$ cat config.mk
export PLATFORM = asap7
export DESIGN_NAME = exc_ctrl
export DESIGN_NICKNAME = d
export VERILOG_FILES = /design/src/rtl/exc_ctrl.sv
export SDC_FILE = /design/constraint.sdc
export NUM_CORES = 1
export LEC_CHECK = 0
export BUFFER_PORTS_ARGS = -buffer_cell BUFx2_ASAP7_75t_R
export CAP_MARGIN = 20
export CORE_MARGIN = 1.5
export CORE_UTILIZATION = 49
export CORNER = BC
export CTS_BUF_LIST = BUFx16f_ASAP7_75t_R
export DETAILED_ROUTE_END_ITERATION = 10
export PLACE_DENSITY = 0.89
export SLEW_MARGIN = 20
export SYNTH_ARGS = -nofsm -noshare
export SYNTH_HDL_FRONTEND = slang
export SYNTH_SLANG_ARGS = --single-unit
$ cat constraint.sdc
# times in ps, capacitances in fF
create_clock -name clk -period 320 [get_ports clk]
set_clock_uncertainty 20 [all_clocks]
set_input_delay 64 -clock clk [delete_from_list [all_inputs] [get_ports clk]]
set_output_delay 64 -clock clk [all_outputs]
set_load 5 [all_outputs]
$ cat src/rtl/exc_ctrl.sv
// Exception entry/return controller.
// Accepts exception requests, saves the return address to the banked r14,
// vectors the PC and handles exception return by restoring the CPSR from the
// banked SPSR of the current mode.
// Optional build macro: HIGH_VECTORS_EN selects the high vector base 0xFFFF_0000.
//
// state | meaning
// IDLE  | waiting for an exception request or an exception return
// SAVE  | r14 of the new mode is being written with the adjusted return address
// VECT  | PC is being written with the vector address, exc_ack pulses
// RET   | PC is being written with the return target, CPSR restored on exit
module exc_ctrl (
    input  logic        clk,
    input  logic        rst,
    input  logic        exc_valid,
    input  logic [2:0]  exc_type,
    input  logic [31:0] ret_addr,
    input  logic        ret_valid,
    input  logic [31:0] ret_pc,
    output logic [4:0]  M,
    output logic        write_reg,
    output logic [3:0]  w_addr,
    output logic [31:0] w_data,
    output logic        write_pc,
    output logic [31:0] pc_data,
    output logic [31:0] cpsr,
    output logic        exc_ack,
    output logic        busy,
    output logic        err
);

`ifdef HIGH_VECTORS_EN
    localparam logic [31:0] VEC_BASE = 32'hFFFF_0000;
`else
    localparam logic [31:0] VEC_BASE = 32'h0000_0000;
`endif

    localparam logic [4:0] MODE_FIQ = 5'b10001;
    localparam logic [4:0] MODE_IRQ = 5'b10010;
    localparam logic [4:0] MODE_SVC = 5'b10011;
    localparam logic [4:0] MODE_ABT = 5'b10111;
    localparam logic [4:0] MODE_UND = 5'b11011;

    typedef enum logic [1:0] {S_IDLE, S_SAVE, S_VECT, S_RET} state_t;

    // Mode entered for each legal exception type.
    function automatic logic [4:0] target_mode(input logic [2:0] t);
        case (t)
            3'd1:    target_mode = MODE_UND;
            3'd2:    target_mode = MODE_SVC;
            3'd3:    target_mode = MODE_ABT;
            3'd4:    target_mode = MODE_ABT;
            3'd6:    target_mode = MODE_IRQ;
            3'd7:    target_mode = MODE_FIQ;
            default: target_mode = MODE_SVC;
        endcase
    endfunction

    // Offset added to the faulting PC before it lands in r14.
    function automatic logic [31:0] ret_offset(input logic [2:0] t);
        case (t)
            3'd3, 3'd6, 3'd7: ret_offset = 32'd4;
            3'd4:             ret_offset = 32'd8;
            default:          ret_offset = 32'd0;
        endcase
    endfunction

    // Banked SPSR slot for a mode; 5 means the mode has no SPSR.
    function automatic logic [2:0] spsr_idx(input logic [4:0] m);
        case (m)
            MODE_FIQ: spsr_idx = 3'd0;
            MODE_IRQ: spsr_idx = 3'd1;
            MODE_SVC: spsr_idx = 3'd2;
            MODE_ABT: spsr_idx = 3'd3;
            MODE_UND: spsr_idx = 3'd4;
            default:  spsr_idx = 3'd5;
        endcase
    endfunction

    state_t      state_q, state_d;
    logic [4:0]  m_q, m_d;
    logic        i_q, i_d;
    logic        f_q, f_d;
    logic [6:0]  spsr_q [5];
    logic [6:0]  spsr_d [5];
    logic [2:0]  type_q, type_d;
    logic        write_reg_q, write_reg_d;
    logic [3:0]  w_addr_q, w_addr_d;
    logic [31:0] w_data_q, w_data_d;
    logic        write_pc_q, write_pc_d;
    logic [31:0] pc_data_q, pc_data_d;
    logic        exc_ack_q, exc_ack_d;
    logic        err_q, err_d;

    logic        exc_legal;
    logic        exc_masked;
    logic [2:0]  tgt_idx;
    logic [2:0]  cur_idx;
    logic [4:0]  tgt_mode;

    // Next-state and registered-output computation for the sequencer.
    always_comb begin
        state_d     = state_q;
        m_d         = m_q;
        i_d         = i_q;
        f_d         = f_q;
        spsr_d      = spsr_q;
        type_d      = type_q;
        write_reg_d = 1'b0;
        w_addr_d    = 4'd0;
        w_data_d    = 32'd0;
        write_pc_d  = 1'b0;
        pc_data_d   = 32'd0;
        exc_ack_d   = 1'b0;
        err_d       = 1'b0;

        exc_legal  = (exc_type != 3'd0) && (exc_type != 3'd5);
        exc_masked = ((exc_type == 3'd6) && i_q) || ((exc_type == 3'd7) && f_q);
        tgt_mode   = target_mode(exc_type);
        tgt_idx    = spsr_idx(tgt_mode);
        cur_idx    = spsr_idx(m_q);

        case (state_q)
            S_IDLE: begin
                if (exc_valid && !exc_legal) begin
                    err_d = 1'b1;
                end else if (exc_valid && !exc_masked) begin
                    // Mode switches here so the r14 write hits the new bank.
                    if (tgt_idx < 3'd5) spsr_d[tgt_idx] = {i_q, f_q, m_q};
                    m_d         = tgt_mode;
                    i_d         = 1'b1;
                    if (exc_type == 3'd7) f_d = 1'b1;
                    type_d      = exc_type;
                    write_reg_d = 1'b1;
                    w_addr_d    = 4'd14;
                    w_data_d    = ret_addr + ret_offset(exc_type);
                    state_d     = S_SAVE;
                end else if (ret_valid) begin
                    // A masked pending request does not block a return.
                    if (cur_idx < 3'd5) begin
                        write_pc_d = 1'b1;
                        pc_data_d  = ret_pc;
                        state_d    = S_RET;
                    end else begin
                        err_d = 1'b1;
                    end
                end
            end
            S_SAVE: begin
                write_pc_d = 1'b1;
                pc_data_d  = VEC_BASE + {27'd0, type_q, 2'b00};
                exc_ack_d  = 1'b1;
                state_d    = S_VECT;
            end
            S_VECT: begin
                state_d = S_IDLE;
            end
            S_RET: begin
                if (cur_idx < 3'd5) {i_d, f_d, m_d} = spsr_q[cur_idx];
                state_d = S_IDLE;
            end
            default: state_d = S_IDLE;
        endcase
    end

    // State and output registers; reset abandons any sequence in flight.
    always_ff @(posedge clk or negedge rst) begin
        if (!rst) begin
            state_q     <= S_IDLE;
            m_q         <= MODE_SVC;
            i_q         <= 1'b1;
            f_q         <= 1'b1;
            for (int k = 0; k < 5; k++) spsr_q[k] <= 7'd0;
            type_q      <= 3'd0;
            write_reg_q <= 1'b0;
            w_addr_q    <= 4'd0;
            w_data_q    <= 32'd0;
            write_pc_q  <= 1'b0;
            pc_data_q   <= 32'd0;
            exc_ack_q   <= 1'b0;
            err_q       <= 1'b0;
        end else begin
            state_q     <= state_d;
            m_q         <= m_d;
            i_q         <= i_d;
            f_q         <= f_d;
            spsr_q      <= spsr_d;
            type_q      <= type_d;
            write_reg_q <= write_reg_d;
            w_addr_q    <= w_addr_d;
            w_data_q    <= w_data_d;
            write_pc_q  <= write_pc_d;
            pc_data_q   <= pc_data_d;
            exc_ack_q   <= exc_ack_d;
            err_q       <= err_d;
        end
    end

    assign M         = m_q;
    assign cpsr      = {24'd0, i_q, f_q, 1'b0, m_q};
    assign busy      = (state_q != S_IDLE);
    assign write_reg = write_reg_q;
    assign w_addr    = w_addr_q;
    assign w_data    = w_data_q;
    assign write_pc  = write_pc_q;
    assign pc_data   = pc_data_q;
    assign exc_ack   = exc_ack_q;
    assign err       = err_q;

endmodule
# Word-level counts from Yosys, hierarchy flattened
# Cells that the tools add are included.
dict set report totals {
  reg_bits 119
  latch_bits 0
  ram_bits 0
  rom_bits 0
  in_bits 71
  out_inout_bits 110
  wordCells 128
  mem_count 0
}
dict set report classes {
  addsub 1
  multipliers 0
  div 0
  order_cmp 5
  n_eq_ne 25
  n_shift 0
  n_mux 56
  bitwise_logic 3
  n_reduce_logical 21
}
# operator n
set ops {}
lappend ops {{$mux 32} 10}
lappend ops {{$pmux 32 s2} 1}
lappend ops {{$eq 5x5->1 const B} 10}
lappend ops {{$bwmux 35} 1}
lappend ops {{$add 32x32->32} 1}
lappend ops {{$pmux 3 s5} 2}
lappend ops {{$bmux 7 s3} 1}
lappend ops {{$demux 7 s3} 1}
lappend ops {{$mux 7} 3}
lappend ops {{$mux 1} 20}
lappend ops {{$pmux 4 s4} 1}
lappend ops {{$mux 5} 3}
lappend ops {{$mux 4} 3}
lappend ops {{$pmux 5 s2} 1}
lappend ops {{$eq 3x3->1 const B} 3}
lappend ops {{$ne 3x3->1 const B} 3}
lappend ops {{$ge 4x4->1 const B} 2}
lappend ops {{$mux 2} 4}
lappend ops {{$ne 2x2->1 const B} 4}
lappend ops {{$not 3->4} 2}
lappend ops {{$pmux 4 s2} 1}
lappend ops {{$reduce_and 4->1} 2}
lappend ops {{$logic_and 1x1->1} 6}
lappend ops {{$lt 3x3->1 const B} 2}
lappend ops {{17 further kinds} 24}

# Logic depth before layout (Yosys ltp)
dict set report depth {
  ltp_word 12
  mapped_depth 10
  depth_no_buf 9
}

# Least setup slack after synthesis
# Ideal clock, no wire load.
dict set report synth_timing {
  kind {input to register}
  startpoint {in exc_type[2]}
  endpoint {reg w_data_q[28] (netlist: w_data[28])}
  setup_time_ps 14.6
  arrival_ps 320.0
  t_required_ps 285.4
  slack_ps -34.7
  path_stages 10
  path_buffers 1
  cell_sequence {BUFx6f > INVx1 > OR3x1 > FAx1 > AND4x2 > AND5x1 > AND4x1 > AND3x1 > XOR2x2 > AND2x2}
}
dict set report synth_via {
  elab_chain_len 10
  elab_cells_between_ends 23
  cone_classes {add/sub (1); eq/ne (5); mux (7); reduce/logical (10)}
}
# element line
set synth_lines {}
lappend synth_lines {{start: declaration} 16} ;# input logic [2:0] exc_type,
lappend synth_lines {{$eq 3x3->1 / $eq 3x2->1 (equally long branches)} {61, 118}}
lappend synth_lines {{$reduce_or 3->1} 61} ;# case (t)
lappend synth_lines {{$pmux 4 s2} 61}
lappend synth_lines {{$mux 32} 127} ;# end else if (exc_valid && !exc_masked) begin
lappend synth_lines {{$mux 32} 125} ;# if (exc_valid && !exc_legal) begin
lappend synth_lines {{$mux 32} 123} ;# case (state_q)
lappend synth_lines {{$add 32x32->32} 136} ;# w_data_d = ret_addr + ret_offset(exc_type);
lappend synth_lines {{$mux 32} 127}
lappend synth_lines {{$mux 32 *} 125}
lappend synth_lines {{$mux 32 *} 123}
lappend synth_lines {{net w_data_d[28]} 89} ;# logic [31:0] w_data_q, w_data_d;
lappend synth_lines {{end signal: assignment} 191} ;# w_data_q <= w_data_d;
lappend synth_lines {{end: declaration} 89}
# Mark *: on every way through the listed nets, which the timed path passes. The rest lies on a longest branch. The select of a mux whose other input is x is not followed.
# A chain may end at the register's enable or synchronous reset.

# Worst setup path after layout
dict set report layout_timing {
  startpoint {in exc_type[2]}
  endpoint {reg w_data_q[21] (netlist: w_data[21])}
}
# The elaborated chain is that of the path after synthesis.

==> flow_summary_export.csv <==
group,metric,value,unit
clock_network,root_buffer,"BUFx16f",
final_layout,syn2layout_area_growth,29.2,%
detailed_routing,vias_per_cell,6.04,
final_layout,final_area,109,sq um
detailed_routing,avgRoutedWirePerCell,1.85,um
logic_synthesis,async_flop_share,1.00,
detailed_routing,drtIter0Drc,128,
clock_network,ctsHoldBuffers,0,
logic_synthesis,avgSynthCellArea,0.145,sq um
floorplanning,fp-row-count,48,
worst_setup_path,start_kind,"input pin",
place,dpl_cell_area,102,sq um
clock_network,cts_num_sinks,115,
logic_synthesis,synth-xor-area-share,0.0590,
logic_synthesis,netlist_instances,581,
timing,hold-worst-slack,10.9,ps
min_path,hp-class,"in2reg",
status,status,"finished clean",
worst_setup_path,worst_path_max_delay_cell,"AND5x2",
clock_network,cts_tree,"done",
floorplanning,initial_core_util,0.499,
timing,finalCritPeriodShare,0.896,
floorplanning,fp.dieW,16.1,um
global_routing,grt_max_degree,39,
timing,relSlewSlack,0.669,
logic_synthesis,ys_types,36,
floorplanning,die_y,16.1,um
pwr,p_per_area,24200,nW/um^2
place,detailed_place_hpwl,1.39,mm
logic_synthesis,synth_comb_area_leader,"simple AND/OR/NAND/NOR gates",
global_routing,grt.total_usage,0.0838,
floorplanning,die_area,260,sq um
timing,tightestPinTransition,106,ps
final_layout,final_core_util,0.644,
logic_synthesis,synth_compound_area_frac,0.117,
flow_run,cap_violations,0,
logic_synthesis,synth.most_common_cell,"DFFASRHQNx1",
worst_setup_path,arrival,295,ps
logic_synthesis,synth_area_leaders,"DFFASRHQNx1 (52%), AND2x2 (7.4%), OA21x2 (5.3%)",
timing,finalSetupViolCount,0,
pwr,peakVddDrop,0.00747,V
logic_synthesis,yosys_register_bits,115,
logic_synthesis,ys_dominant_reg_cell,"DFFASRHQNx1",
place,gp_congestion,0.570,
global_routing,grt-ovfl-total,0,
timing,maxSlewViolCount,0,
worst_setup_path,endpoint_kind,"flop",
timing,fmax,3490,MHz
clock_network,cts_resized,0,
global_routing,grt_pass1_vias,5458,
logic_synthesis,synthSimpleGateAreaFrac,0.200,
clock_network,postCtsSetupBuffers,0,
clock_network,ctsLongestPathBuffers,2,
logic_synthesis,yosysSeqAreaShare,0.516,
detailed_routing,finalWirelength,1.79,mm
worst_setup_path,critPathBufInv,2,
logic_synthesis,synthAdderAreaFrac,0.00242,
final_layout,layout.nets,929,
worst_setup_path,path_delay_family,"simple AND/OR/NAND/NOR gates",
clock_network,cts.reportedPaths.clkPinSlew,9,ps
logic_synthesis,ys_warn_count,1,
clock_network,h-tree-depth,4,
worst_setup_path,critical_path_class,"in2reg",
floorplanning,num_io_pins,181,
worst_setup_path,cpPeakStageDelay,36,ps
clock_network,numCtsBuffers,17,
timing,hold_viol_final,0,
detailed_routing,vias,5836,
detailed_routing,drc_errors,0,
logic_synthesis,synth_top_area_cell,"DFFASRHQNx1",
worst_setup_path,critPathRequiredTime,328,ps
detailed_routing,dr.pass1.iters,4,
floorplanning,coreArea,169,sq um
clock_network,clock_latency,46,ps
logic_synthesis,synth_common_cells,"DFFASRHQNx1 (115), INVx1 (92), AND2x2 (71), BUFx2 (48), OA21x2 (44)",
worst_setup_path,path_cells,"BUFx2, INVx5, OR3x1, FAx1, AND4x2, AND5x2, AND3x1, AND4x1, XOR2x2, AND2x2",
global_routing,grt_pass1_wl,2.78,mm
timing,rsz0062_at_grt,"false",
final_layout,diodes,0,
logic_synthesis,yosysTopAreaCellShare,0.516,
worst_setup_path,cp_max_fo,5,
place,io_buffer_count,154,
pwr,power.leakage,58.0,nW
final_layout,drive_gt1_frac,0.438,
timing,period_minus_slack,287,ps
detailed_routing,antenna_left,0,
logic_synthesis,netlist_area,84.5,sq um
-- stage by stage --
step                cells  power, mW  setup slack, ps  setup TNS, ps
detailed placement    934       1.84            -7.54          -32.5
global route          966       2.72             31.1              0
CTS                   966       2.65             36.5              0
global placement      934       1.83            -3.75          -16.5
floorplan             720       1.65            -15.3          -67.7
finish                966       2.64             33.3              0
-- power breakdown --
| part | total [mW] | switching (mW) | internal, mW |
|---|---|---|---|
| Sequential | 0.796 | 0.113 | 0.682 |
| Clock | 0.809 | 0.298 | 0.511 |
| Combinational | 1.04 | 0.573 | 0.466 |
-- routing by layer --
layer	vias to the layer above	wire length [um]	track usage	part of all wire
M7	-	0	0	0
M6	0	0	0	0
M5	0	131	0.0411	0.073
M4	131	218	0.0338	0.12
M3	445	869	0.168	0.49
M2	3063	569	0.169	0.32
M1	2197	-	-	-
-- registers in the layout (all words and copies together) (netlist names) --
name and count:
M 5, err 1, exc_ack 1, f_q 1
i_q 1, pc_data 32, spsr_q 35, state_q 2
type_q 3, w_addr 1, w_data 32, write_pc 1
-- path summary, 6_finish.rpt --
check                           slack (ps)                endpoint              startpoint  depth (start not counted)
worst max-delay path                    33    w_data[21]$_DFF_PN0_             exc_type[2]                         10
worst min register to register          20  spsr_q[33]$_DFFE_PN0P_  spsr_q[33]$_DFFE_PN0P_                          1
worst max register to register          65  spsr_q[25]$_DFFE_PN0P_         i_q$_DFFE_PN1P_                          6
max in group asynchronous              182     w_data[2]$_DFF_PN0_                     rst                          2
min in group asynchronous               13    pc_data[4]$_DFF_PN0_                     rst                          1
worst min-delay path                    11   pc_data[26]$_DFF_PN0_              ret_pc[26]                          2
-- final cells by class --
cell class	count	area, sq um
repair buffers	175	13.1
inverters	95	4.34
clock buffers	17	5.45
multi-input cells	312	32.4
fillers	824	60.2
tie cells	141	6.17
well taps	96	2.80
flip-flops and latches	115	43.6
clock inverters	15	1.31
-- cells in the final DEF (no fill, tap or decap), drive strengths merged --
| cell | netlist | final |
|---|---|---|
| BUF | 57 | 192 |
| DFFASRHQN | 115 | 115 |
| TIEHI | 1 | 115 |
| INV | 95 | 110 |
| AND2 | 72 | 72 |
| OA21 | 44 | 44 |
| NAND2 | 43 | 43 |
| TIELO | 1 | 26 |
| XOR2 | 24 | 24 |
| AND3 | 20 | 20 |
| AO21 | 18 | 18 |
| NOR2 | 14 | 14 |
| OR2 | 12 | 12 |
| AND4 | 11 | 11 |
| OR3 | 10 | 10 |
| XNOR2 | 7 | 7 |
| OA211 | 6 | 6 |
| AO221 | 5 | 5 |
| OAI21 | 5 | 5 |
| AOI21 | 4 | 4 |
| AO32 | 4 | 4 |
| AOI22 | 4 | 4 |
| OR4 | 3 | 3 |
| AND5 | 3 | 3 |
| AOI211 | 1 | 1 |
| AO22 | 1 | 1 |
| FA | 1 | 1 |
-- logic make-up (layout without fill, tap and decap cells) --
kind of cell    count (synthesis)  count (layout)
xor+xnor                       31              31
fa+ha+maj                       1               1
buf+inv                       152             302
flops                         115             115
simple gates                  188             188
compound gates                 92              92
other cells                     2             141
Power figures use the tool's default switching activity.
